File: src/rtl/ex_muldiv.sv
`default_nettype none
// ==== ex_muldiv : iterative RV32M multiply/divide for EX (shift-add / restoring divide) ====
// ==== optional macro MULDIV_ZERO_EARLY_OUT_EN ; rev 1.0                                 ====
module ex_muldiv #(
  parameter int XLEN   = 32,
  parameter int ADDR_W = 5
) (
  input  logic              clk,
  input  logic              nrst,
  input  logic              valid_i,
  input  logic [6:0]        opcode_i,
  input  logic [2:0]        funct3_i,
  input  logic [6:0]        funct7_i,
  input  logic [XLEN-1:0]   rs1_data_i,
  input  logic [XLEN-1:0]   rs2_data_i,
  input  logic [ADDR_W-1:0] wreg_addr_i,
  input  logic              flush_i,
  output logic              stall_req_o,
  output logic              wreg_en_o,
  output logic [ADDR_W-1:0] wreg_addr_o,
  output logic [XLEN-1:0]   wreg_data_o
);

  localparam int         CNT_W     = $clog2(XLEN);
  localparam logic [6:0] OP_RTYPE  = 7'b0110011;
  localparam logic [6:0] F7_MULDIV = 7'b0000001;

  typedef enum logic [1:0] {
    IDLE = 2'd0,
    MUL  = 2'd1,
    DIV  = 2'd2,
    DONE = 2'd3
  } state_t;

  state_t            state, state_nxt;
  logic [CNT_W-1:0]  cnt;
  logic [1:0]        op;
  logic [ADDR_W-1:0] dst;
  logic [XLEN-1:0]   b_mag;
  logic              neg_q;  // product sign for MUL-class, quotient sign for DIV-class
  logic              neg_r;
  logic [2*XLEN-1:0] acc;
  logic [XLEN-1:0]   quo, rem;

  logic              start, is_div_in;
  logic              a_sgn, b_sgn, a_neg, b_neg;
  logic [XLEN-1:0]   a_abs, b_abs;
  logic              div_zero, div_ovf, early;
  logic [XLEN-1:0]   fast_data;

  always_comb begin
    start     = (state == IDLE) && valid_i && (opcode_i == OP_RTYPE) &&
                (funct7_i == F7_MULDIV) && !flush_i;
    is_div_in = funct3_i[2];
    a_sgn     = (funct3_i == 3'd1) || (funct3_i == 3'd2) ||
                (funct3_i == 3'd4) || (funct3_i == 3'd6);
    b_sgn     = (funct3_i == 3'd1) || (funct3_i == 3'd4) || (funct3_i == 3'd6);
    a_neg     = a_sgn && rs1_data_i[XLEN-1];
    b_neg     = b_sgn && rs2_data_i[XLEN-1];
    a_abs     = a_neg ? -rs1_data_i : rs1_data_i;
    b_abs     = b_neg ? -rs2_data_i : rs2_data_i;
    div_zero  = is_div_in && (rs2_data_i == '0);
    // signed DIV/REM only: most-negative / -1
    div_ovf   = is_div_in && !funct3_i[0] &&
                (rs1_data_i == {1'b1, {(XLEN-1){1'b0}}}) && (rs2_data_i == '1);
`ifdef MULDIV_ZERO_EARLY_OUT_EN
    early     = (!is_div_in && ((rs1_data_i == '0) || (rs2_data_i == '0))) ||
                (is_div_in && (rs1_data_i == '0) && (rs2_data_i != '0));
`else
    early     = 1'b0;
`endif
    fast_data = '0;
    if (div_zero) begin
      fast_data = funct3_i[1] ? rs1_data_i : '1;
    end else if (div_ovf) begin
      fast_data = funct3_i[1] ? '0 : {1'b1, {(XLEN-1){1'b0}}};
    end
  end

  logic [XLEN:0]     mul_sum;
  logic [2*XLEN-1:0] acc_nxt;
  logic [XLEN:0]     rem_sh, rem_diff;
  logic [XLEN-1:0]   quo_nxt, rem_nxt;
  logic [2*XLEN-1:0] prod;
  logic [XLEN-1:0]   q_fix, r_fix, res;

  // One iteration step; the final result is formed from the step's output so
  // it can be registered on the same edge that enters DONE.
  always_comb begin
    mul_sum  = {1'b0, acc[2*XLEN-1:XLEN]} + (acc[0] ? {1'b0, b_mag} : '0);
    acc_nxt  = {mul_sum, acc[XLEN-1:1]};
    rem_sh   = {rem, quo[XLEN-1]};
    rem_diff = rem_sh - {1'b0, b_mag};
    if (rem_diff[XLEN]) begin
      rem_nxt = rem_sh[XLEN-1:0];
      quo_nxt = {quo[XLEN-2:0], 1'b0};
    end else begin
      rem_nxt = rem_diff[XLEN-1:0];
      quo_nxt = {quo[XLEN-2:0], 1'b1};
    end
    prod  = neg_q ? -acc_nxt : acc_nxt;
    q_fix = neg_q ? -quo_nxt : quo_nxt;
    r_fix = neg_r ? -rem_nxt : rem_nxt;
    if (state == DIV) begin
      res = op[1] ? r_fix : q_fix;
    end else begin
      res = (op == 2'b00) ? prod[XLEN-1:0] : prod[2*XLEN-1:XLEN];
    end
  end

  logic              load_out;
  logic [XLEN-1:0]   out_data;
  logic [ADDR_W-1:0] out_addr;

  always_comb begin
    state_nxt   = state;
    stall_req_o = 1'b0;
    wreg_en_o   = 1'b0;
    load_out    = 1'b0;
    out_data    = res;
    out_addr    = dst;
    case (state)
      IDLE: begin
        if (start) begin
          stall_req_o = 1'b1;
          if (div_zero || div_ovf || early) begin
            state_nxt = DONE;
            load_out  = 1'b1;
            out_data  = fast_data;
            out_addr  = wreg_addr_i;
          end else begin
            state_nxt = is_div_in ? DIV : MUL;
          end
        end
      end
      MUL, DIV: begin
        stall_req_o = !flush_i;
        if (flush_i) begin
          state_nxt = IDLE;
        end else if (cnt == '0) begin
          state_nxt = DONE;
          load_out  = 1'b1;
        end
      end
      DONE: begin
        // already committed: a flush here does not cancel the write
        wreg_en_o = 1'b1;
        state_nxt = IDLE;
      end
      default: state_nxt = IDLE;
    endcase
  end

  always_ff @(posedge clk) begin
    if (nrst) begin
      state <= IDLE;
    end else begin
      state <= state_nxt;
    end
  end

  always_ff @(posedge clk) begin
    if (nrst) begin
      cnt         <= '0;
      op          <= '0;
      dst         <= '0;
      b_mag       <= '0;
      neg_q       <= 1'b0;
      neg_r       <= 1'b0;
      acc         <= '0;
      quo         <= '0;
      rem         <= '0;
      wreg_addr_o <= '0;
      wreg_data_o <= '0;
    end else begin
      if (load_out) begin
        wreg_addr_o <= out_addr;
        wreg_data_o <= out_data;
      end
      if (start) begin
        cnt   <= CNT_W'(XLEN-1);
        op    <= funct3_i[1:0];
        dst   <= wreg_addr_i;
        b_mag <= b_abs;
        neg_q <= a_neg ^ b_neg;
        neg_r <= a_neg;
        acc   <= {{XLEN{1'b0}}, a_abs};
        quo   <= a_abs;
        rem   <= '0;
      end else if (state == MUL) begin
        acc <= acc_nxt;
        cnt <= cnt - CNT_W'(1);
      end else if (state == DIV) begin
        quo <= quo_nxt;
        rem <= rem_nxt;
        cnt <= cnt - CNT_W'(1);
      end
    end
  end

endmodule
`default_nettype wire

File: config.mk
export PLATFORM = ihp-sg13g2
export DESIGN_NAME = ex_muldiv
export DESIGN_NICKNAME = d
export VERILOG_FILES = /design/src/rtl/ex_muldiv.sv
export SDC_FILE = /design/constraint.sdc
export NUM_CORES = 1
export LEC_CHECK = 0
export ABC_AREA = 0
export ABC_CLOCK_PERIOD_IN_PS = 3300
export BUFFER_PORTS_ARGS = -buffer_cell sg13g2_buf_2
export CELL_PAD_IN_SITES_DETAIL_PLACEMENT = 0
export CELL_PAD_IN_SITES_GLOBAL_PLACEMENT = 2
export CORE_AREA = 25 25 356 359
export CTS_CLUSTER_DIAMETER = 100
export DETAILED_ROUTE_END_ITERATION = 6
export DIE_AREA = 0 0 381 384
export PLACE_DENSITY_LB_ADDON = 0.1
export SLEW_MARGIN = 10
export SYNTH_ARGS = -nofsm -noshare
export SYNTH_HDL_FRONTEND = slang
export SYNTH_SLANG_ARGS = --single-unit
File: constraint.sdc
create_clock -name clk -period 3.3 [get_ports clk]
set_input_delay 0.165 -clock clk [delete_from_list [all_inputs] [get_ports clk]]
set_output_delay 0.165 -clock clk [all_outputs]
set_load 0.1 [all_outputs]
; Yosys cells after proc, flatten, opt, wreduce, memory -nomap -nowiden
; Cells that the tools add are included.
[totals]
register_bits = 213
input_bits = 90
out_inout_bits = 39
[op_classes]
add_sub_neg = 8
eq_ne = 14
mux = 43
bitwise = 2
n_reduce_logical = 30
[ops]
columns = cell, n
row1 = 2-to-1 mux 32 bit, 21
row2 = negation 32 bit, 4
row3 = "== test 32 bit, second input constant", 2
row4 = 2-to-1 mux 64 bit, 1
row5 = negation 64 bit, 1
row6 = adder 32 x 32 -> 33 bit, 1
row7 = subtractor 33 x 32 -> 33 bit, 1
row8 = zero test 32 bit, 1
row9 = 2-to-1 mux 5 bit, 6
row10 = logical AND 1 bit, 10
row11 = 2-to-1 mux 2 bit, 5
row12 = "== test 7 x 1 -> 1 bit, second input constant", 1
row13 = "== test 7 x 6 -> 1 bit, second input constant", 1
row14 = 2-to-1 mux 1 bit, 7
row15 = "== test 3 bit, second input constant", 2
row16 = logical OR 1 bit, 6
row17 = one-hot mux 2 bit (3 select lines), 1
row18 = AND reduction 2 bit, 3
row19 = zero test 5 bit, 1
row20 = "subtractor 5 x 1 -> 5 bit, second input constant", 1
row21 = "== test 2 bit, second input constant", 2
row22 = zero test 2 bit, 2
row23 = "!= test 2 bit, second input constant", 2
row24 = one-hot mux 1 bit (2 select lines), 2
row25 = 10 further kinds, 13

; Logic depth before layout (Yosys ltp)
; Gate-level depths: netlist of run 1.
[logic_depth]
word_depth = 9
depth_mapped = 28
mapped_depth_nobuf = 19

; Worst setup path before layout of run 1
; Ideal clock, no wire load.
[synth_path]
kind = register to register
startpoint = register acc[2]
endpoint = register wreg_data_o[30]
setup_ps = 117
arrival_time_ps = 3318
required_time_ps = 3183
slack_ps = -135
stages_incl_launch_ff = 29
synth_period_minus_slack_ps = 3435
path_cell_list = dfrbpq_1 buf_4 or4_1 buf_2 or3_1 buf_2 or3_1 or4_1 buf_2 or3_1 buf_4 or3_1 buf_2 or3_1 buf_4 or2_1 nor3_2 and2_1 buf_4 a21oi_2 nor4_2 nand3_1 o21ai_1 buf_2 nand4_1 o21ai_1 xnor2_1 a21o_1 a21o_1
[synth_between]
elab_chain_cells = 7
[synth_rtl]
columns = element, line_no
row1 = from (decl), 42  ; logic [2*XLEN-1:0] acc;
row2 = from (signal assigned), 187  ; acc <= {{XLEN{1'b0}}, a_abs};
row3 = from (signal assigned), 191  ; acc <= acc_nxt;
row4 = negation 64 bit *, 101  ; prod = neg_q ? -acc_nxt : acc_nxt;
row5 = 2-to-1 mux 64 bit *, 101
row6 = 2-to-1 mux 32 bit *, 107  ; res = (op == 2'b00) ? prod[XLEN-1:0] : prod[2*XLEN-1:XLEN];
row7 = 2-to-1 mux 32 bit *, 104  ; if (state == DIV) begin
row8 = 2-to-1 mux 32 bit, 126  ; if (div_zero || div_ovf || early) begin
row9 = 2-to-1 mux 32 bit, 124  ; if (start) begin
row10 = 2-to-1 mux 32 bit *, 122  ; case (state)
row11 = to (signal assigned), 178  ; wreg_data_o <= out_data;
row12 = to (decl), 21  ; output logic [XLEN-1:0] wreg_data_o
; Mark *: on every way between the ends. The rest lies on a longest branch, timed or not.
; A chain may end at the register's enable or synchronous reset.

; Worst setup path in the final report of run 1
[layout_path]
startpoint = register b_mag[1]
endpoint = register wreg_data_o[7]
[layout_between]
elab_chain_cells = 9
word_cells_on_any_way = 17
classes_between = add/sub: 5 / mux: 12
[layout_rtl]
columns = element, line_no
row1 = from (decl), 39  ; logic [XLEN-1:0] b_mag;
row2 = from (signal assigned), 184  ; b_mag <= b_abs;
row3 = 2-to-1 mux 32 bit / subtractor 33 x 32 -> 33 bit (equally long branches), "90, 93"
row4 = adder 32 x 32 -> 33 bit (tied with other cells), 90  ; mul_sum = {1'b0, acc[2*XLEN-1:XLEN]} + (acc[0] ? {1'b0, b_mag} : '0);
row5 = negation 64 bit (tied with other cells), 101
row6 = 2-to-1 mux 64 bit (tied with other cells), 101
row7 = "2-to-1 mux 32 bit, on equally long branches", "107, 105"
row8 = 2-to-1 mux 32 bit *, 104
row9 = 2-to-1 mux 32 bit, 126
row10 = 2-to-1 mux 32 bit, 124
row11 = 2-to-1 mux 32 bit *, 122
; Marked as above.

==> results of run 1 <==
-- final cells by class --
cell class              instances  share of cell area, %
multi-input cells            2337                   51.1
flip-flops and latches        213                   22.7
repair buffers                910                   16.3
clock buffers                  44                   4.29
tie cells                     213                   3.36
inverters                     176                   2.10
clock inverters                 8                  0.146
-- flip-flops by register name, indices dropped and copies added, names as in the netlist --
| signal | flops |
|---|---|
| cnt | 5 |
| wreg_data_o | 32 |
| state | 2 |
| neg_q | 1 |
| wreg_addr_o | 5 |
| quo | 32 |
| acc | 64 |
| rem | 32 |
| op | 2 |
| dst | 5 |
| neg_r | 1 |
| b_mag | 32 |
-- stage by stage --
stage	setup WS, ns	instances	hold WS, ns
after global placement	-0.536	3767	0.293
final	-0.238	3901	0.0767
after detailed placement	-0.535	3767	0.295
after CTS	-0.0918	3867	0.00933
after global routing	-0.496	3901	0.0308
after floorplan	-0.0881	3337	0.271
-- placed cells by master (no fill, tap or decap), types with 8 or more instances in the layout --
cell and count:
dfrbpq_1 207, nor2_2 12, and3_1 19, a21o_1 32
nand2_1 285, mux2_1 62, buf_16 43, inv_2 8
buf_1 656, inv_1 173, or3_1 19, buf_2 215
buf_4 14, or4_1 12, nand3_1 76, xnor2_1 207
a21oi_2 27, nand4_1 48, a21oi_1 281, a221oi_1 56
nor2_1 402, tiehi 213, nand2b_1 46, nor3_1 97
and2_1 38, or2_1 36, a22oi_1 33, and4_1 8
nor3_2 11, o21ai_1 343, xor2_1 86, nor4_2 16
buf_8 26, nor4_1 23, nor2b_1 38
-- cell usage after synthesis --
master    number  share of area (%)
a21o_1        32                1.1
a21o_2         2              0.077
a21oi_1      305                7.3
a21oi_2        3               0.11
a221oi_1      56                2.1
a22oi_1       33               0.94
and2_1        39               0.93
and3_1        20               0.67
and4_1         8               0.31
buf_1        301                5.8
buf_2         65                1.6
buf_4         26               0.99
buf_8          6               0.37
dfrbpq_1     213                 28
inv_1        172                2.5
inv_2          4              0.077
mux2_1        63                3.0
mux4_1         1               0.10
nand2_1      288                5.5
nand2_2        3              0.086
nand2b_1      49                1.2
nand2b_2       1              0.038
nand3_1       76                1.8
nand3b_1       6               0.20
nand4_1       48                1.4
nor2_1       412                7.9
nor2_2         2              0.057
nor2b_1       38               0.91
nor2b_2        2              0.067
nor3_1       103                2.5
nor3_2         5               0.22
nor4_1        29               0.83
nor4_2        10               0.57
o21ai_1      343                8.2
or2_1         36               0.86
or3_1         19               0.64
or4_1         12               0.46
tiehi          1              0.019
xnor2_1      207                7.9
xor2_1        86                3.3
-- where the power goes --
group	internal [mW]	total, mW	switching [mW]
clock network	1.93	2.93	0.993
logic	0.0796	0.246	0.166
registers	3.50	3.50	0.0000328
-- worst max-delay path: cells and delay by family (launching register included) --
family | cells | cell delay [ns]
flops | 1 | 0.20
xor+xnor | 1 | 0.17
buf+inv | 14 | 1.16
simple gates | 3 | 0.22
mux | 1 | 0.18
compound gates | 13 | 1.50
-- worst paths after layout --
| kind | end | start | cells past startpoint |
|---|---|---|---|
| max | wreg_data_o[7] | b_mag[1] | 32 |
| min | dst[4] | wreg_addr_i[4] | 3 |
| max reg2reg | wreg_data_o[7] | b_mag[1] | 32 |
| min reg2reg | dst[2] | dst[2] | 2 |
-- metal layers --
| layer | vias up | part of all wire, % | GRT usage (%) |
|---|---|---|---|
| Metal3 | 583 | 46 | 17.3 |
| Metal2 | 10500 | 50 | 23.6 |
| Metal5 | - | 0.034 | 0 |
| Metal1 | 11900 | - | - |
| Metal4 | 7 | 3.4 | 0.379 |
-- timing repair --
item,CTS,global route
setup buffers,49,42
hold endpoints to repair,0,0
endpoints found under the setup margin,20,40
resized for setup,32,55
pin swaps,54,70
hold buffers,0,0
-- logic make-up (layout without fill, tap and decap cells) --
| group | Yosys count | after routing | synth area share (%) |
|---|---|---|---|
| AOI/OAI and AO/OA | 774 | 774 | 19.8 |
| xor gates and xnor gates | 293 | 293 | 11.2 |
| other | 1 | 213 | 0.0191 |
| and+or+nand+nor | 1206 | 1206 | 27.1 |
| muxes | 64 | 64 | 3.11 |
| DFF | 213 | 213 | 27.5 |
| buffers and inverters | 574 | 1138 | 11.2 |
==> metrics.yaml, run 1 <==
die_x_um: 381
critPathKind: "reg2reg"
grt_overflow: 0
core_area_um2: 109000
drv_fanout: 0
powerDensity_nw_per_um2: 145
gr-usage-all-layers_pct: 10.2
total_power_mw: 6.67
finClkSkew_ns: 0.00594
dr_wl_metal4_um: 3930
ys_warn_count: 1
cap_violations: 0
slew_viol_final: 0
clkSinkCount: 213
clock.fmax_mhz: 283
drtIter0Drc: 1276
drc_errors: 0
numCtsBuffers: 40
cp_max_fo: 7
fin_tns_setup_ns: -2.28
wl_metal2_um: 58900
syn_inst: 3125
setup_ws_ns: -0.238
placed_cell_area_um2: 43000
critPathCaptureType: "register"
cp.required_ns: 3.45
ys_seq_area_share_pct: 27.5
grt_pass1_wl_um: 171000
status: "finished with violations"
slowest_stage: "dfrbpq_2"
crit_path_max_incr_delay_ns: 0.20
startpoint_type: "register"
p_leak_nw: 4060
syn_area_um2: 37900
routabilityCongestion: 0.508
antenna_left: 0
finalCritPeriodShare_pct: 107
dieArea_um2: 146000
diodes: 0
clock_path_buffers: 3
nets: 3981
rows: 87
ir_drop_mv: 11.4
dr_wl_metal3_um: 54100
postSynthAreaPerCell_um2: 12.1
utilization_pct: 42.4
antenna_found_initial: 0
tap_cells: 0
routed_via_density: 5.89
drive_above_1_share_pct: 10.2
dpl.hpwl_um: 97300
cts_tree: "built"
seqCellArea_um2: 10400
worst_slew_pin_slew_ns: 0.521
h-tree-depth: 3
port_buffers: 128
clk_pin_slew_ns: 0.03
ff2ff_setup_slack_ns: -0.24
fill_cells: 7175
fin_area_um2: 46000
grt_pass1_vias: 23200
num_vias: 23000
cts_root_buf: "buf_16"
wl_per_cell_um: 30.0
multi_input_area_um2: 23500
first_pass_iters: 5
relSlewSlack_pct: 79.2
layout_min_cycle_time_ns: 3.54
start_util_pct: 34.9
grt_max_degree: 9
area_delta_synth_final_pct: 21.4
io_pins: 129
cp.arrival_ns: 3.69
rsz0062_at_grt: "true"
yosys_register_bits: 213
cpMostUsedCell: "buf_1"
violations: "negative setup slack"
wl_um: 117000
hold_class: "in2reg"
worstSkewPairLatency_ns: 0.27
fp.dieH_um: 384
synth_cell_types: 40
finalHoldViolCount: 0
final-setup-viol-count: 22
(Power assumes the default switching activity.)
==> run 2, diff against run 1 <==
==> config.mk (replaced) <==
export PLATFORM = ihp-sg13g2
export DESIGN_NAME = ex_muldiv
export DESIGN_NICKNAME = d
export VERILOG_FILES = /design/src/rtl/ex_muldiv.sv
export SDC_FILE = /design/constraint.sdc
export NUM_CORES = 1
export LEC_CHECK = 0
export ABC_AREA = 0
export ABC_CLOCK_PERIOD_IN_PS = 3300
export BUFFER_PORTS_ARGS = -buffer_cell sg13g2_buf_2
export CORE_AREA = 25 25 266 317
export CTS_CLUSTER_DIAMETER = 100
export DETAILED_ROUTE_END_ITERATION = 6
export DIE_AREA = 0 0 291 342
export PLACE_DENSITY = 0.76
export SLEW_MARGIN = 10
export SYNTH_ARGS = -nofsm -noshare
export SYNTH_HDL_FRONTEND = slang
export SYNTH_SLANG_ARGS = --single-unit
export TNS_END_PERCENT = 20
==> run 2 against run 1 <==
Compared with the run above: the run still ends with negative setup slack unresolved; power fell by 9.6%; sequential share of layout area rose by 1.2 points; global-route usage rose by 2.7 points; non-clock buffer count fell by 203; critical endpoint is now wreg_data_o[29].
==> metrics.yaml, run 2 (synthesis gave the netlist of run 1 again) <==
drive_above_1_share_pct: 8.72  # -1.5 points
core_area_um2: 69100  # -36%
mostFrequentLayoutCells: "504 x buf_1, 405 x nor2_1, 343 x o21ai_1, 291 x a21oi_1, 284 x nand2_1"
io_pins: 129  # unchanged
clock_path_buffers: 3  # unchanged
ir_drop_mv: 5.23  # -54%
final-setup-viol-count: 17  # -23%
first_pass_iters: 5  # unchanged
cts_tree: "built"
setup_ws_ns: -0.166  # +0.0713 ns
drc_errors: 0  # unchanged
p_leak_nw: 1800  # -56%
cts_root_buf: "buf_16"
worstSkewPairLatency_ns: 0.26  # about the same
numCtsBuffers: 32  # -20%
h-tree-depth: 2  # -1
critPathKind: "reg2reg"
drv_fanout: 0  # unchanged
fp.dieH_um: 342  # -11%
placed_cell_area_um2: 41300  # -3.8%
grt_max_degree: 9  # unchanged
powerDensity_nw_per_um2: 138  # -4.7%
dpl.hpwl_um: 82700  # -15%
cap_violations: 0  # unchanged
num_vias: 24000  # +4.3%
clkSinkCount: 213  # unchanged
cp.required_ns: 3.42  # -0.03 ns
relSlewSlack_pct: 82.7  # +3.5 points
start_util_pct: 54.9  # +20 points
critPathCaptureType: "register"
layout_min_cycle_time_ns: 3.47  # -0.0713 ns
port_buffers: 128  # unchanged
drtIter0Drc: 2263  # +77%
pre_cts_ws_ns: -0.125  # +0.409 ns
ctsHoldBuffers: 0  # unchanged
gr-usage-all-layers_pct: 12.9  # +2.7 points
wl_per_cell_um: 27.5  # -8.4%
grt_pass1_vias: 22100  # -4.5%
finalCritPeriodShare_pct: 105  # -2.2 points
antenna_left: 0  # unchanged
p_sw_uw: 979  # -15%
dieArea_um2: 99500  # -32%
diodes: 0  # unchanged
hp-start: "wreg_addr_i[1]"
finClkSkew_ns: 0.00913  # +0.00319 ns
comb_power_share_pct: 3.9  # +0.2 points
nets: 3770  # -5.3%
seqCellArea_um2: 10400  # about the same
r2r_start: "b_mag[1]"
startpoint_type: "register"
multi_input_area_um2: 23500  # -0.26%
final_common_cell: "buf_1"
fill_cells: 3746  # -48%
grt_overflow: 0  # unchanged
startpoint: "b_mag[1]"
routabilityCongestion: 0.542  # +6.7%
antenna_found_initial: 0  # unchanged
hold_class: "in2reg"
routed_via_density: 6.51  # +11%
fin_area_um2: 43700  # -5.2%
power_frac_seq_pct: 58.0  # +5.6 points
wl_um: 101000  # -14%
area_delta_synth_final_pct: 15.1
violations: "negative setup slack"
tap_cells: 0  # unchanged
clock.fmax_mhz: 288  # +2.1%
p_clk_share_pct: 38.2  # -5.7 points
rsz0062_at_grt: "true"
cp.arrival_ns: 3.58  # -0.11 ns
die_x_um: 291  # -24%
status: "finished with violations"
largest_reg_flops: 64  # unchanged
top_register: "acc"
grt_pass1_wl_um: 153000  # -11%
worst_slew_pin_slew_ns: 0.433  # -0.0878 ns
clk_pin_slew_ns: 0.03  # about the same
finalHoldViolCount: 0  # unchanged
power.internal_mw: 5.05  # -8.3%
slew_viol_final: 0  # unchanged
rows: 76  # -13%
cp_max_fo: 5  # -2
switching_share_pct: 16.2  # -1.1 points
run 2: changes by cell type in the layout (fill, tap and decap cells not counted), moves of 8 or more:
cell     before  now
buf_4        14    6
buf_1       656  504
buf_2       215  186
a21oi_1     281  291
buf_16       43   33
buf_8        26   12
a21oi_2      27   17
run 2: worst paths after layout:
kind | slack, ns | cells past startpoint | end
setup / recovery | -0.17 | 25 | wreg_data_o[29]
hold / removal | 0.09 | 3 | dst[1]
setup reg to reg | -0.17 | 25 | wreg_data_o[29]
hold reg to reg | 0.30 | 2 | dst[3]
run 2: what timing repair did:
item / 4_1_cts / 5_1_grt
setup buffers: 40 / 25
setup endpoints to repair: 10 / 38
pin swaps: 40 / 75
resized for setup: 30 / 50
run 2: layout make-up:
class,instances,area share (%)
Tie cell,213,3.54
Timing Repair Buffer,707,13.0
Clock buffer,34,3.48
Multi-Input combinational cell,2337,53.8
Sequential cell,213,23.9
Inverter,176,2.22
run 2: through the flow:
| stage | power, mW | hold slack, ns | utilization [%] | instances | TNS, ns |
|---|---|---|---|---|---|
| 2_1_floorplan | 3.67 | 0.271 | - | 3337 | -0.129 |
| 3_3_place_gp | 3.74 | 0.290 | 59.8 | 3588 | -0.0180 |
| 3_5_place_dp | 3.75 | 0.293 | 59.8 | 3588 | -1.93 |
| 4_1_cts | 6.02 | 0.0430 | 62.7 | 3662 | -0.0117 |
| 5_1_grt | 6.15 | 0.0567 | 63.2 | 3680 | -4.40 |
| 6_report | 6.03 | 0.0943 | 63.2 | 3680 | -1.41 |
run 2: critical path, stage by stage (launching register included):
cell,delay [ns]
dfrbpq_2,0.20
buf_8,0.08
nand2b_2,0.10
a221oi_1,0.16
buf_1,0.12
o21ai_1,0.06
o21ai_1,0.09
o21ai_1,0.16
a21o_2,0.19
buf_1,0.08
a21o_2,0.18
mux2_2,0.19
nor2_2,0.06
buf_8,0.08
buf_1,0.07
a221oi_1,0.14
and3_1,0.17
nand4_1,0.21
nor4_2,0.13
buf_2,0.14
nand2_2,0.09
nor3_2,0.12
a21o_1,0.15
xor2_1,0.14
a21oi_1,0.09
a221oi_1,0.13
run 2: per-layer routing:
| metal | routed length (um) | global-route usage [%] | vias to the layer above |
|---|---|---|---|
| Metal5 | 256 | 0.0276 | - |
| Metal4 | 11100 | 1.72 | 29 |
| Metal3 | 40100 | 18.1 | 1437 |
| Metal2 | 49700 | 33.7 | 11100 |
| Metal1 | - | - | 11400 |
run 2: power by group through the flow:
| stage | clock network, mW | logic (mW) | registers [mW] |
|---|---|---|---|
| after CTS | 2.30 | 0.223 | 3.50 |
| after global routing | 2.40 | 0.257 | 3.50 |
| after floorplan | 0 | 0.143 | 3.53 |
| after detailed placement | 0 | 0.222 | 3.53 |
| final | 2.30 | 0.233 | 3.50 |
| after global placement | 0 | 0.217 | 3.53 |
==> run 3, diff against run 2 <==
--- a/config.mk
+++ b/config.mk
@@ -5,14 +5,14 @@
 export SDC_FILE = /design/constraint.sdc
 export NUM_CORES = 1
 export LEC_CHECK = 0
-export ABC_AREA = 0
+export ABC_AREA = 1
 export ABC_CLOCK_PERIOD_IN_PS = 3300
 export BUFFER_PORTS_ARGS = -buffer_cell sg13g2_buf_2
-export CORE_AREA = 25 25 266 317
+export CORE_AREA = 25 25 248 295
 export CTS_CLUSTER_DIAMETER = 100
 export DETAILED_ROUTE_END_ITERATION = 6
-export DIE_AREA = 0 0 291 342
-export PLACE_DENSITY = 0.76
+export DIE_AREA = 0 0 273 320
+export PLACE_DENSITY = 0.77
 export SLEW_MARGIN = 10
 export SYNTH_ARGS = -nofsm -noshare
 export SYNTH_HDL_FRONTEND = slang
==> run 3 against run 2 <==
Compared with the run above: the flow still finishes with violations (negative setup slack); die area down 12%; worst setup slack worse by 0.90 ns; design area down 3.7%; combinational power down 2%; count of clock-buffer cells in the layout unchanged; via count down 2.5%; largest power group unchanged; fmax down 21%; largest cell class unchanged; sequential power about the same; hold slack worse by 0.054 ns; critical path depth up 19; critical path type unchanged; register-to-register slack worse by 0.90 ns; power down 2.1%.
==> metrics.yaml, run 3 <==
synth_area_leaders: "dfrbpq_1 32%, o21ai_1 11%, a21oi_1 11%, nand2_1 7.1%, nand3_1 6.1%"
final_common_cell: "buf_1"
synth_top_area_cell: "dfrbpq_1"
crit_path_max_incr_delay_ns: 0.20  # about the same
status: "finished with violations"
final-setup-viol-count: 47  # +30
startpoint_type: "register"
antenna_left: 0  # unchanged
ys_warn_count: 1  # unchanged
drc_errors: 0  # unchanged
dieArea_um2: 87400  # -12%
grt_pass1_vias: 21600  # -2.4%
critPathKind: "reg2reg"
grt_max_degree: 9  # unchanged
nets: 3880  # +2.9%
p_leak_nw: 1350  # -25%
numCtsBuffers: 32  # unchanged
worst_slew_pin_slew_ns: 0.356  # -0.0775 ns
routed_via_density: 6.17  # -5.3%
clock_path_buffers: 3  # unchanged
synth_cell_types: 35  # -13%
drv_fanout: 0  # unchanged
finalCritPeriodShare_pct: 132  # +27 points
dp_cells: 3523  # -1.8%
cp_max_fo: 3  # -2
syn_inst: 2742  # -12%
finClkSkew_ns: 0.0102  # +0.00107 ns
synth_common_cells: "398 x o21ai_1, 382 x a21oi_1, 340 x inv_1, 316 x nand2_1, 216 x nand3_1"
hold_class: "in2reg"
fin_tns_setup_ns: -25.31  # -23.90 ns
postSynthAreaPerCell_um2: 11.8  # -3.1%
top_register: "acc"
rows: 71  # -6.6%
diodes: 0  # unchanged
synth_ff_type: "dfrbpq_1"
area_delta_synth_final_pct: 30.2
largest_reg_flops: 64  # unchanged
synth_most_common_cell: "o21ai_1"
worstSkewPairLatency_ns: 0.32  # +0.06 ns
synth_top_area_share_pct: 32.3  # +4.8 points
antenna_found_initial: 0  # unchanged
holdWs_ns: 0.0404  # -0.0539 ns
yosys_register_bits: 213  # unchanged
cts_tree: "built"
clk_pin_slew_ns: 0.03  # about the same
grt_pass1_wl_um: 146000  # -4.1%
start_util_pct: 54.1  # -0.81 points
slowest_stage: "dfrbpq_2"
final-instance-count-excl-fill: 3790  # +3.0%
mostFrequentLayoutCells: "818 x buf_1, 398 x o21ai_1, 360 x a21oi_1, 322 x inv_1, 268 x nand2_1"
grt_overflow: 0  # unchanged
ys_seq_area_share_pct: 32.3  # +4.8 points
rsz0062_at_grt: "true"
gr-usage-all-layers_pct: 14.2  # +1.2 points
port_buffers: 128  # unchanged
core_area_um2: 59600  # -14%
h-tree-depth: 2  # unchanged
cts_root_buf: "buf_8"
first_pass_iters: 5  # unchanged
wl_um: 96800  # -4.3%
drtIter0Drc: 1897  # -16%
wl_per_cell_um: 25.5  # -7.1%
cp.required_ns: 3.49  # +0.07 ns
layout_min_cycle_time_ns: 4.36  # +0.895 ns
tap_cells: 0  # unchanged
syn_area_um2: 32300  # -15%
clock.fmax_mhz: 229  # -21%
dpl.hpwl_um: 73300  # -11%
drive_above_1_share_pct: 11.2  # +2.4 points
io_pins: 129  # unchanged
powerDensity_nw_per_um2: 140  # +1.7%
r2r_start: "acc[1]"
finalHoldViolCount: 0  # unchanged
hp-start: "wreg_addr_i[4]"
violations: "negative setup slack"
die_x_um: 273  # -6.2%
critPathCaptureType: "register"
num_vias: 23400  # -2.5%
cap_violations: 0  # unchanged
fp.dieH_um: 320  # -6.4%
fill_cells: 2958  # -21%
clkSinkCount: 213  # unchanged
routabilityCongestion: 0.572  # +5.4%
slew_viol_final: 0  # unchanged
relSlewSlack_pct: 85.8  # +3.1 points
setup_ws_ns: -1.06  # -0.895 ns
cp.arrival_ns: 4.55  # +0.97 ns
startpoint: "acc[1]"
cpMostUsedCell: "nand2_2"
ir_drop_mv: 4.72  # -9.7%
==> run 3: stage by stage <==
stage	setup WS, ns	area [um2]	utilization, %	power [mW]
final	-1.06	42000	70.5	5.90
after CTS	-0.690	41700	69.9	5.87
after global routing	-1.42	42000	70.5	6.02
after floorplan	-0.566	34000	-	3.64
after detailed placement	-0.897	38300	64.2	3.73
after global placement	-0.769	38300	64.2	3.73
==> run 3: area by class of cell <==
class | instances | area (um2) | area share (%)
Clock buffer | 34 | 1410 | 3.36
Inverter | 346 | 1950 | 4.65
Multi-Input combinational cell | 1959 | 18500 | 44.0
Sequential cell | 213 | 10400 | 24.8
Tie cell | 213 | 1550 | 3.68
Timing Repair Buffer | 1025 | 8190 | 19.5
==> run 3: repair_timing <==
item                                   CTS  global route
setup endpoints to repair               42            67
gates cloned                             0             0
gates resized for setup                 42            96
hold buffers                             2             0
endpoints found under the hold margin    2             0
pin swaps                               36            75
setup buffers                          245            60
==> run 3: power by group <==
part | switching [mW] | total [mW] | internal (mW)
Sequential | 0.0000361 | 3.50 | 3.50
Clock | 0.821 | 2.18 | 1.36
Combinational | 0.152 | 0.228 | 0.0757
Total | 0.973 | 5.90 | 4.93
==> run 3: critical path, delay by kind of cell, from the launching register on <==
kind / cells / cell delay [ns]
AOI/OAI and AO/OA: 2 / 0.12
DFF: 1 / 0.20
buffers and inverters: 3 / 0.27
and+or+nand+nor: 39 / 3.65
==> run 3: kinds of logic after synthesis <==
logic type             synth area share (%)
AO/OA/AOI/OAI                          24.9
XOR/XNOR                               3.91
buffers and inverters                  11.6
flip-flops                             32.3
other                                0.0225
AND/OR/NAND/NOR                        27.2
==> run 3: path summary, 6_finish.rpt <==
| check | end | slack [ns] | depth (start not counted) |
|---|---|---|---|
| setup / recovery | wreg_data_o[31] | -1.06 | 44 |
| hold / removal | dst[4] | 0.04 | 3 |
| setup reg to reg | wreg_data_o[31] | -1.06 | 44 |
| hold reg to reg | b_mag[19] | 0.30 | 2 |
==> run 3: metal layers <==
metal / part of all wire [%] / vias to the layer above / global-route usage, % / wire length (um)
Metal1: - / 11200 / - / -
Metal2: 45 / 10600 / 34.7 / 44000
Metal3: 43 / 1621 / 21.5 / 41200
Metal4: 12 / 27 / 1.89 / 11500
Metal5: 0.16 / - / 0 / 151
